**src/rtl/sat_event_pkg.sv**
```systemverilog
// sat_event_pkg: shared FSM state, event code and event record types for the saturating-counter event reporter.
package sat_event_pkg;
   localparam int WIDTH = 8;
   typedef enum logic [1:0] {IDLE = 2'd0, ABOVE = 2'd1, FULL = 2'd2} state_t;
   typedef enum logic [1:0] {EV_THRESH = 2'd0, EV_FULL = 2'd1, EV_RESTART = 2'd2} code_t;
   typedef struct packed {
      code_t            code;
      logic [WIDTH-1:0] value;
   } event_t;
endpackage

```
**src/rtl/sat_event_if.sv**
```systemverilog
// sat_event_if: event drain bus; valid/ready handshake with code/value payload plus drop count and FSM state for debug.
//   master (reporter): drives valid, code, value, drops, state; samples ready
//   slave (consumer):  samples valid, code, value, drops, state; drives ready
interface sat_event_if #(parameter int WIDTH = 8, parameter int DROP_W = 8);
   logic              valid;
   logic              ready;
   logic [1:0]        code;
   logic [WIDTH-1:0]  value;
   logic [DROP_W-1:0] drops;
   logic [1:0]        state;
   modport master(output valid, code, value, drops, state, input ready);
   modport slave(input valid, code, value, drops, state, output ready);
endinterface

```
**src/rtl/sat_event_reporter_fifo.sv**
```systemverilog
// evt_fifo: first-word-fall-through event queue with an extra pointer bit to tell full from empty.
//   i_clk, i_rstn : clock, async active-low reset (clears pointers only)
//   push, din     : write din at tail; caller guarantees !full || pop
//   pop           : drop head; caller guarantees !empty
//   full, empty   : occupancy flags
//   head          : entry at read pointer, meaningful while !empty
module evt_fifo
   import sat_event_pkg::*;
#(
   parameter int  DEPTH = 4,
   parameter type T     = event_t
) (
   input  logic i_clk,
   input  logic i_rstn,
   input  logic push,
   input  logic pop,
   input  T     din,
   output logic full,
   output logic empty,
   output T     head
);
   localparam int AW = $clog2(DEPTH);
   T mem [DEPTH];
   logic [AW:0] wr_q, rd_q;
   assign empty = wr_q == rd_q;
   assign full  = (wr_q ^ rd_q) == {1'b1, {AW{1'b0}}};
   assign head  = mem[rd_q[AW-1:0]];
   always_ff @(posedge i_clk or negedge i_rstn) begin
      if (!i_rstn) begin
         wr_q <= '0;
         rd_q <= '0;
      end else begin
         if (push) wr_q <= wr_q + (AW + 1)'(1);
         if (pop) rd_q <= rd_q + (AW + 1)'(1);
      end
   end
   // Storage needs no reset: nothing is visible until a push makes the queue non-empty.
   always_ff @(posedge i_clk) begin
      if (push) mem[wr_q[AW-1:0]] <= din;
   end
   a_no_overflow: assert property (@(posedge i_clk) disable iff (!i_rstn) push |-> !full || pop);
   a_no_underflow: assert property (@(posedge i_clk) disable iff (!i_rstn) pop |-> !empty);
endmodule

```
**src/rtl/sat_event_reporter.sv**
```systemverilog
// sat_event_reporter: turns saturating-counter count/full into THRESH/FULL/RESTART events queued for a valid/ready consumer.
//   i_clk, i_rstn : clock, async active-low reset
//   i_count       : upstream counter value
//   i_full        : upstream full flag (all-ones count)
//   i_thresh      : crossing threshold, tracked live while IDLE and held otherwise
//   evt           : event bus (valid/ready, code, value, saturating drop count, FSM state)
module sat_event_reporter
   import sat_event_pkg::*;
#(
   parameter int WIDTH  = 8,
   parameter int DEPTH  = 4,
   parameter int DROP_W = 8
) (
   input  logic             i_clk,
   input  logic             i_rstn,
   input  logic [WIDTH-1:0] i_count,
   input  logic             i_full,
   input  logic [WIDTH-1:0] i_thresh,
   sat_event_if.master      evt
);
   typedef struct packed {
      code_t            code;
      logic [WIDTH-1:0] value;
   } ev_t;
   state_t            state_q, state_d;
   code_t             ev_code, last_q;
   logic [WIDTH-1:0]  thresh_q, thr;
   logic [DROP_W-1:0] drops_q;
   logic              below, ev_push, fifo_push, pop, fifo_full, fifo_empty;
   ev_t               head;
   // The threshold follows i_thresh while IDLE so a crossing is judged against the value seen that cycle.
   assign thr   = state_q == IDLE ? i_thresh : thresh_q;
   assign below = i_count < thr;
   always_comb begin
      state_d = state_q;
      ev_push = 1'b0;
      ev_code = EV_THRESH;
      case (state_q)
         IDLE: begin
            if (i_full) begin
               state_d = FULL;
               ev_push = 1'b1;
               ev_code = EV_FULL;
            end else if (!below) begin
               state_d = ABOVE;
               ev_push = 1'b1;
            end
         end
         ABOVE: begin
            if (below) begin
               state_d = IDLE;
               ev_push = 1'b1;
               ev_code = EV_RESTART;
            end else if (i_full) begin
               state_d = FULL;
               ev_push = 1'b1;
               ev_code = EV_FULL;
            end
         end
         FULL: begin
            if (below) begin
               state_d = IDLE;
               ev_push = 1'b1;
               ev_code = EV_RESTART;
            end else if (!i_full) begin
               state_d = ABOVE;
            end
         end
         default: state_d = IDLE;
      endcase
   end
   // A pop in the same cycle frees the head slot, so a push into a full queue still lands.
   assign pop       = evt.valid && evt.ready;
   assign fifo_push = ev_push && (!fifo_full || pop);
   always_ff @(posedge i_clk or negedge i_rstn) begin
      if (!i_rstn) begin
         state_q  <= IDLE;
         thresh_q <= '0;
         drops_q  <= '0;
         last_q   <= EV_THRESH;
      end else begin
         state_q <= state_d;
         if (state_q == IDLE) thresh_q <= i_thresh;
         if (ev_push && !fifo_push && drops_q != '1) drops_q <= drops_q + DROP_W'(1);
         if (ev_push) last_q <= ev_code;
      end
   end
   evt_fifo #(.DEPTH(DEPTH), .T(ev_t)) u_fifo (
      .i_clk (i_clk),
      .i_rstn(i_rstn),
      .push  (fifo_push),
      .pop   (pop),
      .din   ('{code: ev_code, value: i_count}),
      .full  (fifo_full),
      .empty (fifo_empty),
      .head  (head)
   );
   assign evt.valid = !fifo_empty;
   assign evt.code  = fifo_empty ? 2'd0 : head.code;
   assign evt.value = fifo_empty ? '0 : head.value;
   assign evt.drops = drops_q;
   assign evt.state = state_q;
   a_hold: assert property (@(posedge i_clk) disable iff (!i_rstn)
      evt.valid && !evt.ready |=> evt.valid && $stable(evt.code) && $stable(evt.value));
   a_code: assert property (@(posedge i_clk) disable iff (!i_rstn) evt.code != 2'd3);
   a_state: assert property (@(posedge i_clk) disable iff (!i_rstn) state_q != 2'd3);
   a_drops_mono: assert property (@(posedge i_clk) disable iff (!i_rstn) 1'b1 |=> drops_q >= $past(drops_q));
   a_drops_sat: assert property (@(posedge i_clk) disable iff (!i_rstn) drops_q == '1 |=> drops_q == '1);
   a_full_last: assert property (@(posedge i_clk) disable iff (!i_rstn) state_q == FULL |-> last_q == EV_FULL);
endmodule
```
**src/flat_wrapper.sv**
```systemverilog
// flat-port wrapper written by rule: the top's interface ports become plain ports
module sat_event_reporter_flat import sat_event_pkg::*;
#(
   parameter int WIDTH  = 8,
   parameter int DEPTH  = 4,
   parameter int DROP_W = 8
)
  (i_clk, i_rstn, i_count, i_full, i_thresh, evt_valid, evt_code, evt_value, evt_drops, evt_state, evt_ready);
  sat_event_if #(.WIDTH(WIDTH), .DROP_W(DROP_W)) evt_i ();
  input  logic i_clk;
  input  logic i_rstn;
  input  logic [WIDTH-1:0] i_count;
  input  logic i_full;
  input  logic [WIDTH-1:0] i_thresh;
  output wire logic [$bits(evt_i.valid)-1:0] evt_valid;
  output wire logic [$bits(evt_i.code)-1:0] evt_code;
  output wire logic [$bits(evt_i.value)-1:0] evt_value;
  output wire logic [$bits(evt_i.drops)-1:0] evt_drops;
  output wire logic [$bits(evt_i.state)-1:0] evt_state;
  input wire logic [$bits(evt_i.ready)-1:0] evt_ready;
  assign evt_valid = evt_i.valid;
  assign evt_code = evt_i.code;
  assign evt_value = evt_i.value;
  assign evt_drops = evt_i.drops;
  assign evt_state = evt_i.state;
  assign evt_i.ready = evt_ready;
  sat_event_reporter #(.WIDTH(WIDTH), .DEPTH(DEPTH), .DROP_W(DROP_W)) u_core (.i_clk(i_clk), .i_rstn(i_rstn), .i_count(i_count), .i_full(i_full), .i_thresh(i_thresh), .evt(evt_i));
endmodule
```
**config.mk**
```make
export PLATFORM = ihp-sg13g2
export DESIGN_NAME = sat_event_reporter_flat
export DESIGN_NICKNAME = d
export VERILOG_FILES = /design/src/rtl/sat_event_pkg.sv /design/src/rtl/sat_event_if.sv /design/src/rtl/sat_event_reporter_fifo.sv /design/src/rtl/sat_event_reporter.sv /design/src/flat_wrapper.sv
export SDC_FILE = /design/constraint.sdc
export NUM_CORES = 1
export LEC_CHECK = 0
export ABC_AREA = 1
export BUFFER_PORTS_ARGS = -buffer_cell sg13g2_buf_4
export CAP_MARGIN = 0
export CELL_PAD_IN_SITES_DETAIL_PLACEMENT = 1
export CELL_PAD_IN_SITES_GLOBAL_PLACEMENT = 2
export CORE_MARGIN = 17
export CORE_UTILIZATION = 40
export DETAILED_ROUTE_END_ITERATION = 10
export PLACE_DENSITY_LB_ADDON = 0.1
export SKIP_CTS_REPAIR_TIMING = 1
export SYNTH_ARGS = -nofsm -noshare
export SYNTH_HDL_FRONTEND = slang
export SYNTH_HIERARCHICAL = 1
export SYNTH_SLANG_ARGS = --single-unit
```
**constraint.sdc**
```tcl
create_clock -name i_clk -period 4.6 [get_ports i_clk]
set_input_delay 0.92 -clock i_clk [delete_from_list [all_inputs] [get_ports i_clk]]
set_output_delay 0.92 -clock i_clk [all_outputs]
set_load 0.01 [all_outputs]
```
==> impl_summary.md, run 1 <==
Floorplan
The floorplan row count is 32. The number of I/O pins is just over 40. The horizontal die dimension is 159 µm. The number of tap cells added at floorplan is 0. The floorplan step defined a core boundary enclosing 15,100 µm². The die covers 25,300 µm². The initial utilization of the core area, before any placement, comes to 41.5%. The die is around 160 µm tall.

Worst setup path
STA classifies the critical path endpoint as an output pin. The worst endpoint data arrival time is 1.50 ns. The critical path is of the register to output pin type. The depth of the worst register-to-register path is 20. The data required time at the worst endpoint is 3.68 ns.

The capture point of the worst reg-to-reg path is u_core/u_fifo/mem[3][8]. The critical path goes through inv_1 > nand2_1 > buf_1 > nor2b_1 > nor2_1 > nand2_1 > nor2b_1 > buf_4. The cell type of the slowest stage on the worst timing path is sg13g2_dfrbpq_1.

Of all nets on the critical path, the largest fanout is 8. The slack of the worst reg-to-reg path is 2.33 ns. The launch point of the worst reg-to-reg path is u_core/evt.state[0]. The largest stage delay on the critical path is 0.28 ns. The critical path startpoint is u_core/u_fifo/rd_q[0]. The nature of the critical path startpoint is a register.

Drt
Detailed routing placed a total of 49 µm of wire on Metal4. The Metal2 wire length is 6800 µm. The initial DRC count is 93. Dividing the detail-routed wire length by the instance count gives 22.2 µm. The detail route stage leaves a number of antenna-violating nets equal to 0. The detailed-router iteration count before antenna repair is 4. The post-detailed-route via-to-cell ratio is 5.06. After detailed routing, the number of remaining DRC violations is 0.

The total Metal3 wirelength after detailed routing is 5330 µm. The total number of vias is 2,780. The wire length after detailed routing is 12,200 µm.

Timing
Setup violations remaining at the end of the flow were counted as 0. The worst-case hold slack is around 0.29 ns. The number of max-fanout violations in the final report came to 1.

Static timing analysis puts the maximum clock frequency at 412 MHz. Setup repair after global routing left no endpoint under its margin. The final critical path time including I/O delays and setup is 2.42 ns.

The post-route clock skew is 0.00255 ns. Measured against its own limit, the worst slew margin works out to 89.9%. The slew of the pin with the lowest slew margin is 0.254 ns. The hold violation total from the final report came to 0. The final count of pins violating max slew is 0. The part of the cycle the worst path needs is 52.7%.

Summed over all failing endpoints, the final setup total negative slack is 0 ns.

Outcome
The flow ran to the end, but the final reports show violations. The final reports fail on fanout limit.

Clock network
The longest clock path from root to sink contains 2 buffers. The total number of clock tree sinks is 64. After clock tree synthesis, the clock-pin slew on the worst setup and hold paths is 0.03 ns. TritonCTS built the clock tree. The clock network latency to the later pin of the worst-skew pair is 0.33 ns. In this run the number of H-tree levels came out at 4. The library cell used as clock root buffer is sg13g2_buf_4.

The number of buffers created by CTS is 17.

Yosys
The sequential element share of the synthesized area is between 50 and 60%. The count of warnings emitted by yosys is 5. The mean area per synthesized cell is 14.0 µm². The cell count after synthesis is about 450. The area of the mapped netlist is roughly 6300 µm². Counting distinct cell types in the post-synthesis netlist gives 25. Synthesis inferred 64 register bits.

Worst hold path
The end of the worst hold path is u_core/u_fifo/mem[0][7]. The tightest min-delay check is of the register to register type. The number of stages on the worst hold path is 2. The startpoint of the worst hold path is u_core/u_fifo/mem[0][7].

Global route
In the global route stage, overall resource usage came out at under 10%. The via count of the first global-routing pass is slightly above 3,000. The total grt overflow is 0. The initial antenna violation count is 0. The first global-routing pass estimated between 15,000 and 20,000 µm of wire. The maximum number of pins on one net before global-route repair is 17.

Flow run
The tool flagged a number of max-cap violations equal to 0.

Power
The cell leakage power is 462 nW. Total power for the finished layout comes to around 2.5 mW. The total power per unit cell area is 335 nW/µm². Across the VDD grid, the largest voltage drop is roughly 7.2 mV.

Place
The number of buffers added on ports is 40. At the end of routability-driven placement, the weighted congestion stood at between 0.4 and 0.5. The HPWL after detailed placement is 9580 µm.

In this run, placement finished with an instance count of about 530.

Cells and area
The net count of the finished layout is 571. 0 antenna diodes ended up in the layout. The final instance count without filler cells is approximately 550. The fraction of layout cells with a size suffix above 1 is 13.7%.

The area growth from synthesis to layout is 19.6%.
[per-layer routing]
layer / part of all wire [%] / up-vias / GRT usage (%)
Metal5: 0 / - / 0
Metal4: 0.40 / 0 / 0
Metal3: 44 / 12 / 10.6
Metal2: 56 / 1202 / 17.8
Metal1: - / 1566 / -
[stage by stage]
stage	instance area (µm²)	setup slack (ns)	utilization, %
detailed placement	7110	1.95	47.1
floorplan	6550	2.29	-
CTS	7500	2.12	49.7
finish	7500	2.18	49.7
global route	7500	1.96	49.7
global placement	7110	1.99	47.1
[cell usage in the layout (no fill, tap or decap), types with 16 or more instances in the layout]
cell	Yosys	layout
sg13g2_buf_1	6	21
sg13g2_buf_4	2	41
sg13g2_buf_8	3	16
sg13g2_dfrbpq_1	64	64
sg13g2_inv_1	47	47
sg13g2_nand2_1	175	175
sg13g2_nand3_1	35	35
sg13g2_nor2_1	18	18
sg13g2_nor2b_1	42	42
sg13g2_tiehi	1	40
[Yosys cell counts]
| master | count | area share [%] |
|---|---|---|
| sg13g2_tiehi | 1 | 0.12 |
| sg13g2_nor2_2 | 2 | 0.35 |
| sg13g2_inv_2 | 2 | 0.23 |
| sg13g2_a21oi_1 | 4 | 0.58 |
| sg13g2_nor3_1 | 2 | 0.29 |
| sg13g2_nand2_2 | 6 | 1.0 |
| sg13g2_buf_8 | 3 | 1.1 |
| sg13g2_buf_1 | 6 | 0.69 |
| sg13g2_nand3_1 | 35 | 5.1 |
| sg13g2_a21oi_2 | 5 | 1.2 |
| sg13g2_nand2_1 | 175 | 20 |
| sg13g2_nor2b_1 | 42 | 6.1 |
| sg13g2_nand2b_1 | 6 | 0.87 |
| sg13g2_inv_1 | 47 | 4.1 |
| sg13g2_nor2_1 | 18 | 2.1 |
| sg13g2_buf_4 | 2 | 0.46 |
| sg13g2_and2_1 | 3 | 0.43 |
| sg13g2_xnor2_1 | 7 | 1.6 |
| sg13g2_nor3_2 | 1 | 0.26 |
| sg13g2_xor2_1 | 6 | 1.4 |
| sg13g2_nor2b_2 | 1 | 0.20 |
| sg13g2_mux2_2 | 1 | 0.32 |
| sg13g2_dfrbpq_1 | 64 | 50 |
| sg13g2_buf_2 | 4 | 0.58 |
| sg13g2_a22oi_1 | 4 | 0.69 |
[power breakdown]
| part | total, mW | internal [mW] | switching [mW] |
|---|---|---|---|
| registers | 1.17 | 1.09 | 0.0868 |
| clock network | 0.415 | 0.262 | 0.153 |
| logic | 0.926 | 0.411 | 0.514 |
| total | 2.51 | 1.76 | 0.755 |
[cell families after synthesis]
logic type,Yosys count,synth area share [%]
AOI/OAI and AO/OA,13,2.43
DFF,64,50.0
and+or+nand+nor,291,36.9
buffers and inverters,64,7.18
xor gates and xnor gates,13,3.01
muxes,1,0.318
other,1,0.116
[how the worst max path moves through the flow]
stage / slack [ns] / to / cells past startpoint
after global placement: 1.99 / u_core/u_fifo/mem[3][0] / 19
after global routing: 1.96 / evt_value[1] / 8
after floorplan: 2.29 / u_core/u_fifo/mem[2][0] / 19
after CTS: 2.12 / evt_code[1] / 8
after detailed placement: 1.95 / u_core/u_fifo/mem[3][8] / 19
final: 2.18 / evt_value[4] / 8
[final cells by class]
type	instances	area, µm²
flip-flops and latches	64	3140
multi-input cells	318	2680
repair buffers	61	733
fillers	1085	7600
tie cells	40	290
clock buffers	17	392
inverters	49	270
[flip-flops by register name, indices dropped and copies added, names as in the netlist]
register            count
u_core/evt.drops        8
u_core/evt.state        2
u_core/thresh_q         8
u_core/u_fifo/mem      40
u_core/u_fifo/rd_q      3
u_core/u_fifo/wr_q      3
[critical path: cells and delay by family (launching register included)]
| kind | cells | cell delay (ns) |
|---|---|---|
| buffers and inverters | 3 | 0.46 |
| DFF | 1 | 0.28 |
| and+or+nand+nor | 5 | 0.43 |
(Power assumes the default switching activity.)
==> run 2: changes to the inputs <==
- CORE_UTILIZATION: 40 -> 34
- clock period: 4.6 -> 2.08 ns (I/O delays scaled with it)
==> impl_summary.md, run 2 (same netlist as run 1, synthesis figures left out) <==
Outcome
The flow ran to the end, but the final reports show violations. The final reports fail on fanout limit.

Place
The final estimated routing congestion in global placement is 0.486. The post-place instance area is 7200 µm². The worst setup slack after placement is roughly 0.015 ns. The sum of net half-perimeters after detailed placement is 9890 µm. Buffers placed on the I/O ports in this run total 40.

Global route
The total grt overflow is 0. The overall global routing resource usage is ~6.3%. The initial antenna violation count is 0. The via count of the first global-routing pass is 3,184. The first global-routing pass estimated 20,300 µm of wire. The maximum number of pins on one net before global-route repair is 17.

Timing
The number of max-fanout violations in the final report was 1. The final count of negative-setup-slack endpoints is 0. The final critical path time including I/O delays and setup is between 1.5 and 2 ns. The part of the cycle the worst path needs is around 90%. The final count of pins violating max slew is 0. The slew of the pin with the lowest slew margin is 0.261 ns. The post-route clock skew is 0.00344 ns. The least setup slack across all paths after layout is 0.200 ns. The tightest slew margin relative to the limit is roughly nine tenths. The maximum clock frequency is 532 MHz. Setup total negative slack on the finished layout was measured at 0 ns. The hold violation total from the final report is 0.

Drt
For this block, the initial DRC count from the detailed router was 63. The wire length after detailed routing is 12,500 µm. The detailed-router iteration count before antenna repair is 4. Dividing the detail-routed via count by the number of cells gives 5.10. The post-detailed-route count of antenna-violating nets is 0. The final route contains between 2,000 and 3,000 vias.

The DRC violation count after routing is 0. After detailed routing, the average wire length per cell comes to 22.2 µm.

Cells and area
The fraction of layout cells with a size suffix above 1 is 15.1%. The register with the most flip-flops in the layout has 40 of them. Leaving out fill and tap cells, the most frequent cell in the layout is sg13g2_nand2_1. The total number of nets in the final design is 586. The finished cells cover 7640 µm².

After filler insertion, the fill cell instance count of the layout stands at 1,318. The number of antenna diodes is 0. The area growth from synthesis to layout is 21.9%. Leaving out fill and tap cells, the most frequent cells in the layout are sg13g2_nand2_1, sg13g2_dfrbpq_1, sg13g2_inv_1, sg13g2_buf_4, sg13g2_nor2b_1.

Floorplan
The number of tap cells added at floorplan is 0. The number of I/O pins is 41. The starting density of the core is 35.0%. The die is 170 µm tall. The die covers 28,800 µm².

The floorplan row count is 35. The area of the placeable core is 17,900 µm². The horizontal die dimension is 170 µm.

Power
Dividing total power by cell area gives a power density of 743 nW/µm². The part of the power in registers is between 40% and 50%. The clock network is responsible for 16.4% of the overall power. The worst IR drop on VDD is 7.90 mV. The internal power of the cells is 3.97 mW. In this run, the combinational gates consume 37.8% of the power. Summed over all nets, the switching power comes to 1.71 mW. Net switching is 30.0% of the power. Total power for the finished layout comes to 5.68 mW.

In this run the static leakage power is 625 nW.

Clock network
The clock tree synthesis step divided the H-tree into 4 levels. Clock-pin slew was measured on the worst setup and hold paths at around 0.03 ns. The clock net in this run drives a total of 64 sinks. The maximum buffer depth of the clock tree is 2.

Clock tree synthesis inserted a total of 17 buffers. The clock network latency to the later pin of the worst-skew pair is around 0.33 ns. TritonCTS built the clock tree. The library cell used as clock root buffer is sg13g2_buf_4.

Worst setup path
Traced cell by cell, the critical path runs through nor2_2 > buf_2 > nor2b_1 > a21oi_2 > inv_1 > a22oi_1 > nand2_1 > nand2_2 > nand2_2 > nand2_2 > nand2_2 > nand3_1 > and2_1 > inv_1 > nor2_1 > buf_1 > nand3_1 > nand2_1. The peak fanout along the critical path is 8. The start-to-end type of the worst setup path is register to register. The largest single stage delay on the critical path is 0.22 ns.

The capture point of the worst reg-to-reg path is u_core/u_fifo/mem[2][3]. The cell type of the slowest stage on the worst timing path is sg13g2_dfrbpq_1. The startpoint identified for the worst register-to-register timing path is u_core/evt.state[1]. The depth of the worst register-to-register path is 18. The nature of the critical path startpoint is a register. The most frequent cell on the critical path is sg13g2_nand2_2. Setup slack on the worst reg-to-reg path comes out at 0.20 ns. The sum of buffers and inverters on the critical path is 4. The instance count on the critical path is 18.

The sort of element at the end of the critical path is a register. In this run the worst setup path begins at u_core/evt.state[1]. Following the worst setup path forward leads to its endpoint at u_core/u_fifo/mem[2][3]. Data on the critical path arrives at its endpoint at 2.09 ns. Data on the critical path is required at its endpoint by 2.29 ns. The kind of cell with the highest combined delay on the critical path is simple AND/OR/NAND/NOR gates.

Flow run
The tool flagged a number of max-cap violations equal to 0.

Worst hold path
In this run the worst hold path is classified as primary input to register.
## run 2: cell count changes in the layout (fill, tap and decap cells not counted), sizes merged
| cell | delta |
|---|---|
| buf | +15 |
## run 2: layer usage
metal   wire length (µm)  share of wire, %  global-route usage [%]
Metal2              6440                51                    14.5
Metal4                45              0.36                       0
Metal3              6050                48                    11.2
Metal5                 0                 0                       0
## run 2: final cells by class
cell class / instances / area (µm²) / share of cell area (%)
Multi-Input combinational cell: 318 / 2680 / 35.0
Timing Repair Buffer: 76 / 878 / 11.5
Sequential cell: 64 / 3140 / 41.0
Clock buffer: 17 / 392 / 5.13
Tie cell: 40 / 290 / 3.80
Inverter: 49 / 272 / 3.56
## run 2: stage by stage
stage | util (%) | hold WS [ns] | instances
2_1_floorplan | - | 0.264 | 486
3_3_place_gp | 40.2 | 0.275 | 541
3_5_place_dp | 40.2 | 0.280 | 541
4_1_cts | 42.4 | 0.206 | 558
5_1_grt | 42.7 | 0.192 | 564
6_report | 42.7 | 0.229 | 564
## run 2: worst min-delay path by stage
stage / depth (start not counted) / startpoint / to
final: 2 / i_full / u_core/evt.state[0]
after global routing: 2 / i_full / u_core/evt.state[0]
after CTS: 2 / i_full / u_core/evt.state[0]
after detailed placement: 1 / u_core/u_fifo/rd_q[2] / u_core/u_fifo/rd_q[2]
after global placement: 2 / u_core/u_fifo/mem[0][3] / u_core/u_fifo/mem[0][3]
after floorplan: 1 / u_core/u_fifo/rd_q[2] / u_core/u_fifo/rd_q[2]
## run 2: worst register-to-register path, stage by stage, from the launching register on
cell	delay [ns]
sg13g2_dfrbpq_1	0.22
sg13g2_nor2_2	0.14
sg13g2_buf_2	0.18
sg13g2_nor2b_1	0.06
sg13g2_a21oi_2	0.07
sg13g2_inv_1	0.05
sg13g2_a22oi_1	0.08
sg13g2_nand2_1	0.08
sg13g2_nand2_2	0.04
sg13g2_nand2_2	0.05
sg13g2_nand2_2	0.05
sg13g2_nand2_2	0.04
sg13g2_nand3_1	0.05
sg13g2_and2_1	0.12
sg13g2_inv_1	0.07
sg13g2_nor2_1	0.12
sg13g2_buf_1	0.17
sg13g2_nand3_1	0.12
sg13g2_nand2_1	0.05
## run 2: power groups by stage
stage               registers [mW]  logic (mW)  clock network, mW
floorplan                     2.55        1.45                  0
global placement              2.61        2.13                  0
detailed placement            2.63        2.15                  0
CTS                           2.61        2.17              0.962
global route                  2.65        2.45               1.02
finish                        2.60        2.15              0.933
==> run 3: changes to the inputs <==
- CTS_BUF_LIST: default -> sg13g2_buf_8
==> impl_summary.md, run 3 (same netlist as run 1, synthesis figures left out) <==
Cells and area
The multi-input combinational cells in the finished layout cover a total of between 2000 and 3000 µm². The count of cells in the finished layout, fillers not included, comes to 564. After the last flow step, the layout net total stands at about 600. The layout overhead on the synthesized area is 22.1%. In the final layout, flip-flops and latches occupy about 3100 µm². The core utilization of the finished layout is 42.7%. After filler insertion, the fill cell instance count of the layout stands at 1,319. The finished layout cell area is 7650 µm². The register with the most flip-flops in the layout has 40 of them. The most common cell after layout, fill and taps aside is sg13g2_nand2_1.

The repair_antennas step left the layout with diodes totalling 0. The top cell types in the final layout, fill and taps aside, are sg13g2_nand2_1, sg13g2_dfrbpq_1, sg13g2_inv_1, sg13g2_nor2b_1, sg13g2_buf_4. The fraction of layout cells with a size suffix above 1 is 14.9%.

Timing
The final critical path takes up 89.4% of the cycle. The least setup slack across all paths after layout is 0.221 ns. The worst pin sits at a relative slew slack of between 80% and 90%. Final hold analysis gives a worst-case slack of around 0.28 ns. The post-route clock skew is 0.00815 ns.

Setup violations remaining at the end of the flow were counted as 0. The final total negative setup slack is 0 ns. The hold violation total from the final report is 0.

The final critical path time including I/O delays and setup is 1.86 ns. The maximum clock frequency is between 500 and 600 MHz. The final count of pins violating max slew was 0. At the pin with the least slew margin, the transition time is 0.264 ns. The number of max-fanout violations in the final report is 1.

Place
Once detailed placement completed, the half-perimeter wirelength came to 9890 µm. During placement, the flow inserted port buffers numbering 40. The post-place instance area is 7200 µm². The cell total after placement is ~540. At the end of routability-driven placement, the weighted congestion stood at 0.486. Timing analysis after detailed placement gives a worst setup slack of 0.0152 ns.

Global route
The via count of the first global-routing pass is around 3,200. The maximum number of pins on one net before global-route repair is 17. Global routing consumed, over all layers together, 6.34% of the routing resources. The initial antenna violation count is 0.

The total grt overflow is 0. The first global-routing pass estimated 20,300 µm of wire.

Floorplan
The area of the placeable core is 17,900 µm². The number of tap cells added at floorplan is 0. Row generation in the floorplan step produced 35 rows. The area of the die is 28,800 µm². In this run the count of I/O pins placed on the die edge is a little over 40. The die is 170 µm tall.

The starting density of the core is 35.0%. The horizontal die dimension is about 170 µm.

Drt
Dividing the detail-routed wire length by the instance count gives 22.3 µm. The post-detailed-route count of antenna-violating nets is 0. For this run, the detailed router's first-pass iteration total came to 4. Dividing the detail-routed via count by the number of cells gives 5.09. After detailed routing, the total wire length is 12,600 µm. The detailed router placed 2,873 vias in this run. The DRC violation count after routing is 0.

The initial DRC count is 73.

Clock network
The library cell used as clock root buffer is sg13g2_buf_8. The maximum buffer depth of the clock tree is 2. The clock tree synthesis step divided the H-tree into 4 levels.

The clock tree from TritonCTS is built. Clock-pin slew was measured on the worst setup and hold paths at roughly 0.030 ns. The total number of clock tree sinks is 64. The number of clock buffers added by TritonCTS is 17. At the later pin of the worst-skew pair, clock insertion delay measures 0.23 ns.

Worst setup path
STA classifies the critical path startpoint as a register. The peak fanout along the critical path is 8. In this run the critical register-to-register path is captured at u_core/u_fifo/mem[2][3]. The worst endpoint data arrival time is between 1.5 and 2 ns.

The worst register-to-register path has a depth of 18. The sort of element at the end of the critical path is a register. The data required time at the worst endpoint is 2.19 ns. Setup slack on the worst reg-to-reg path comes out at 0.22 ns. The launch point of the worst reg-to-reg path is u_core/evt.state[1].

The worst setup path is of the register to register kind.

Worst hold path
The number of stages on the worst hold path is 2. The end of the worst hold path is u_core/u_fifo/mem[0][1]. The type of the tightest min-delay check is register to register. The worst hold path begins at u_core/u_fifo/mem[0][1].

Outcome
The run finished, with violations left. The checks that failed: fanout limit.

Power
The total power per unit cell area is between 700 and 800 nW/µm². Summed over all cells, the static leakage comes to 624 nW. The design draws 5.69 mW. The worst IR drop on VDD is 7.87 mV.

Flow run
The reported max-cap violation count is 0.
## run 3: how the worst max path moves through the flow
stage | start | depth (start not counted) | endpoint
finish | u_core/evt.state[1] | 18 | u_core/u_fifo/mem[2][3]
detailed placement | i_thresh[2] | 19 | u_core/u_fifo/mem[2][2]
global placement | i_thresh[2] | 19 | u_core/u_fifo/mem[2][8]
global route | u_core/evt.state[1] | 21 | u_core/u_fifo/mem[1][0]
CTS | u_core/evt.state[0] | 18 | u_core/u_fifo/mem[2][2]
floorplan | i_thresh[2] | 19 | u_core/u_fifo/mem[2][0]
## run 3: where the power goes
part	switching [mW]	internal [mW]
registers	0.201	2.40
logic	1.15	0.994
clock network	0.355	0.593
total	1.70	3.99
## run 3: final cells by class
cell class / instances / share of cell area [%]
Sequential cell: 64 / 41.0
Multi-Input combinational cell: 318 / 35.0
Timing Repair Buffer: 76 / 11.5
Clock buffer: 17 / 5.24
Tie cell: 40 / 3.79
Inverter: 49 / 3.53
## run 3: layer usage
| metal | GRT usage (%) | share of wire [%] | up-vias | wire [µm] |
|---|---|---|---|---|
| Metal3 | 11.2 | 48 | 12 | 6050 |
| Metal1 | - | - | 1601 | - |
| Metal5 | 0 | 0 | - | 0 |
| Metal2 | 14.5 | 51 | 1260 | 6450 |
| Metal4 | 0 | 0.45 | 0 | 57 |
## run 3: critical path, stage by stage, from the launching register on
cell             delay (ns)
sg13g2_dfrbpq_1        0.22
sg13g2_nor2_2          0.14
sg13g2_buf_2           0.18
sg13g2_nor2b_1         0.06
sg13g2_a21oi_2         0.07
sg13g2_inv_1           0.05
sg13g2_a22oi_1         0.08
sg13g2_nand2_1         0.08
sg13g2_nand2_2         0.04
sg13g2_nand2_2         0.05
sg13g2_nand2_2         0.05
sg13g2_nand2_2         0.04
sg13g2_nand3_1         0.05
sg13g2_and2_1          0.12
sg13g2_inv_1           0.07
sg13g2_nor2_1          0.12
sg13g2_buf_1           0.17
sg13g2_nand3_1         0.10
sg13g2_nand2_1         0.04
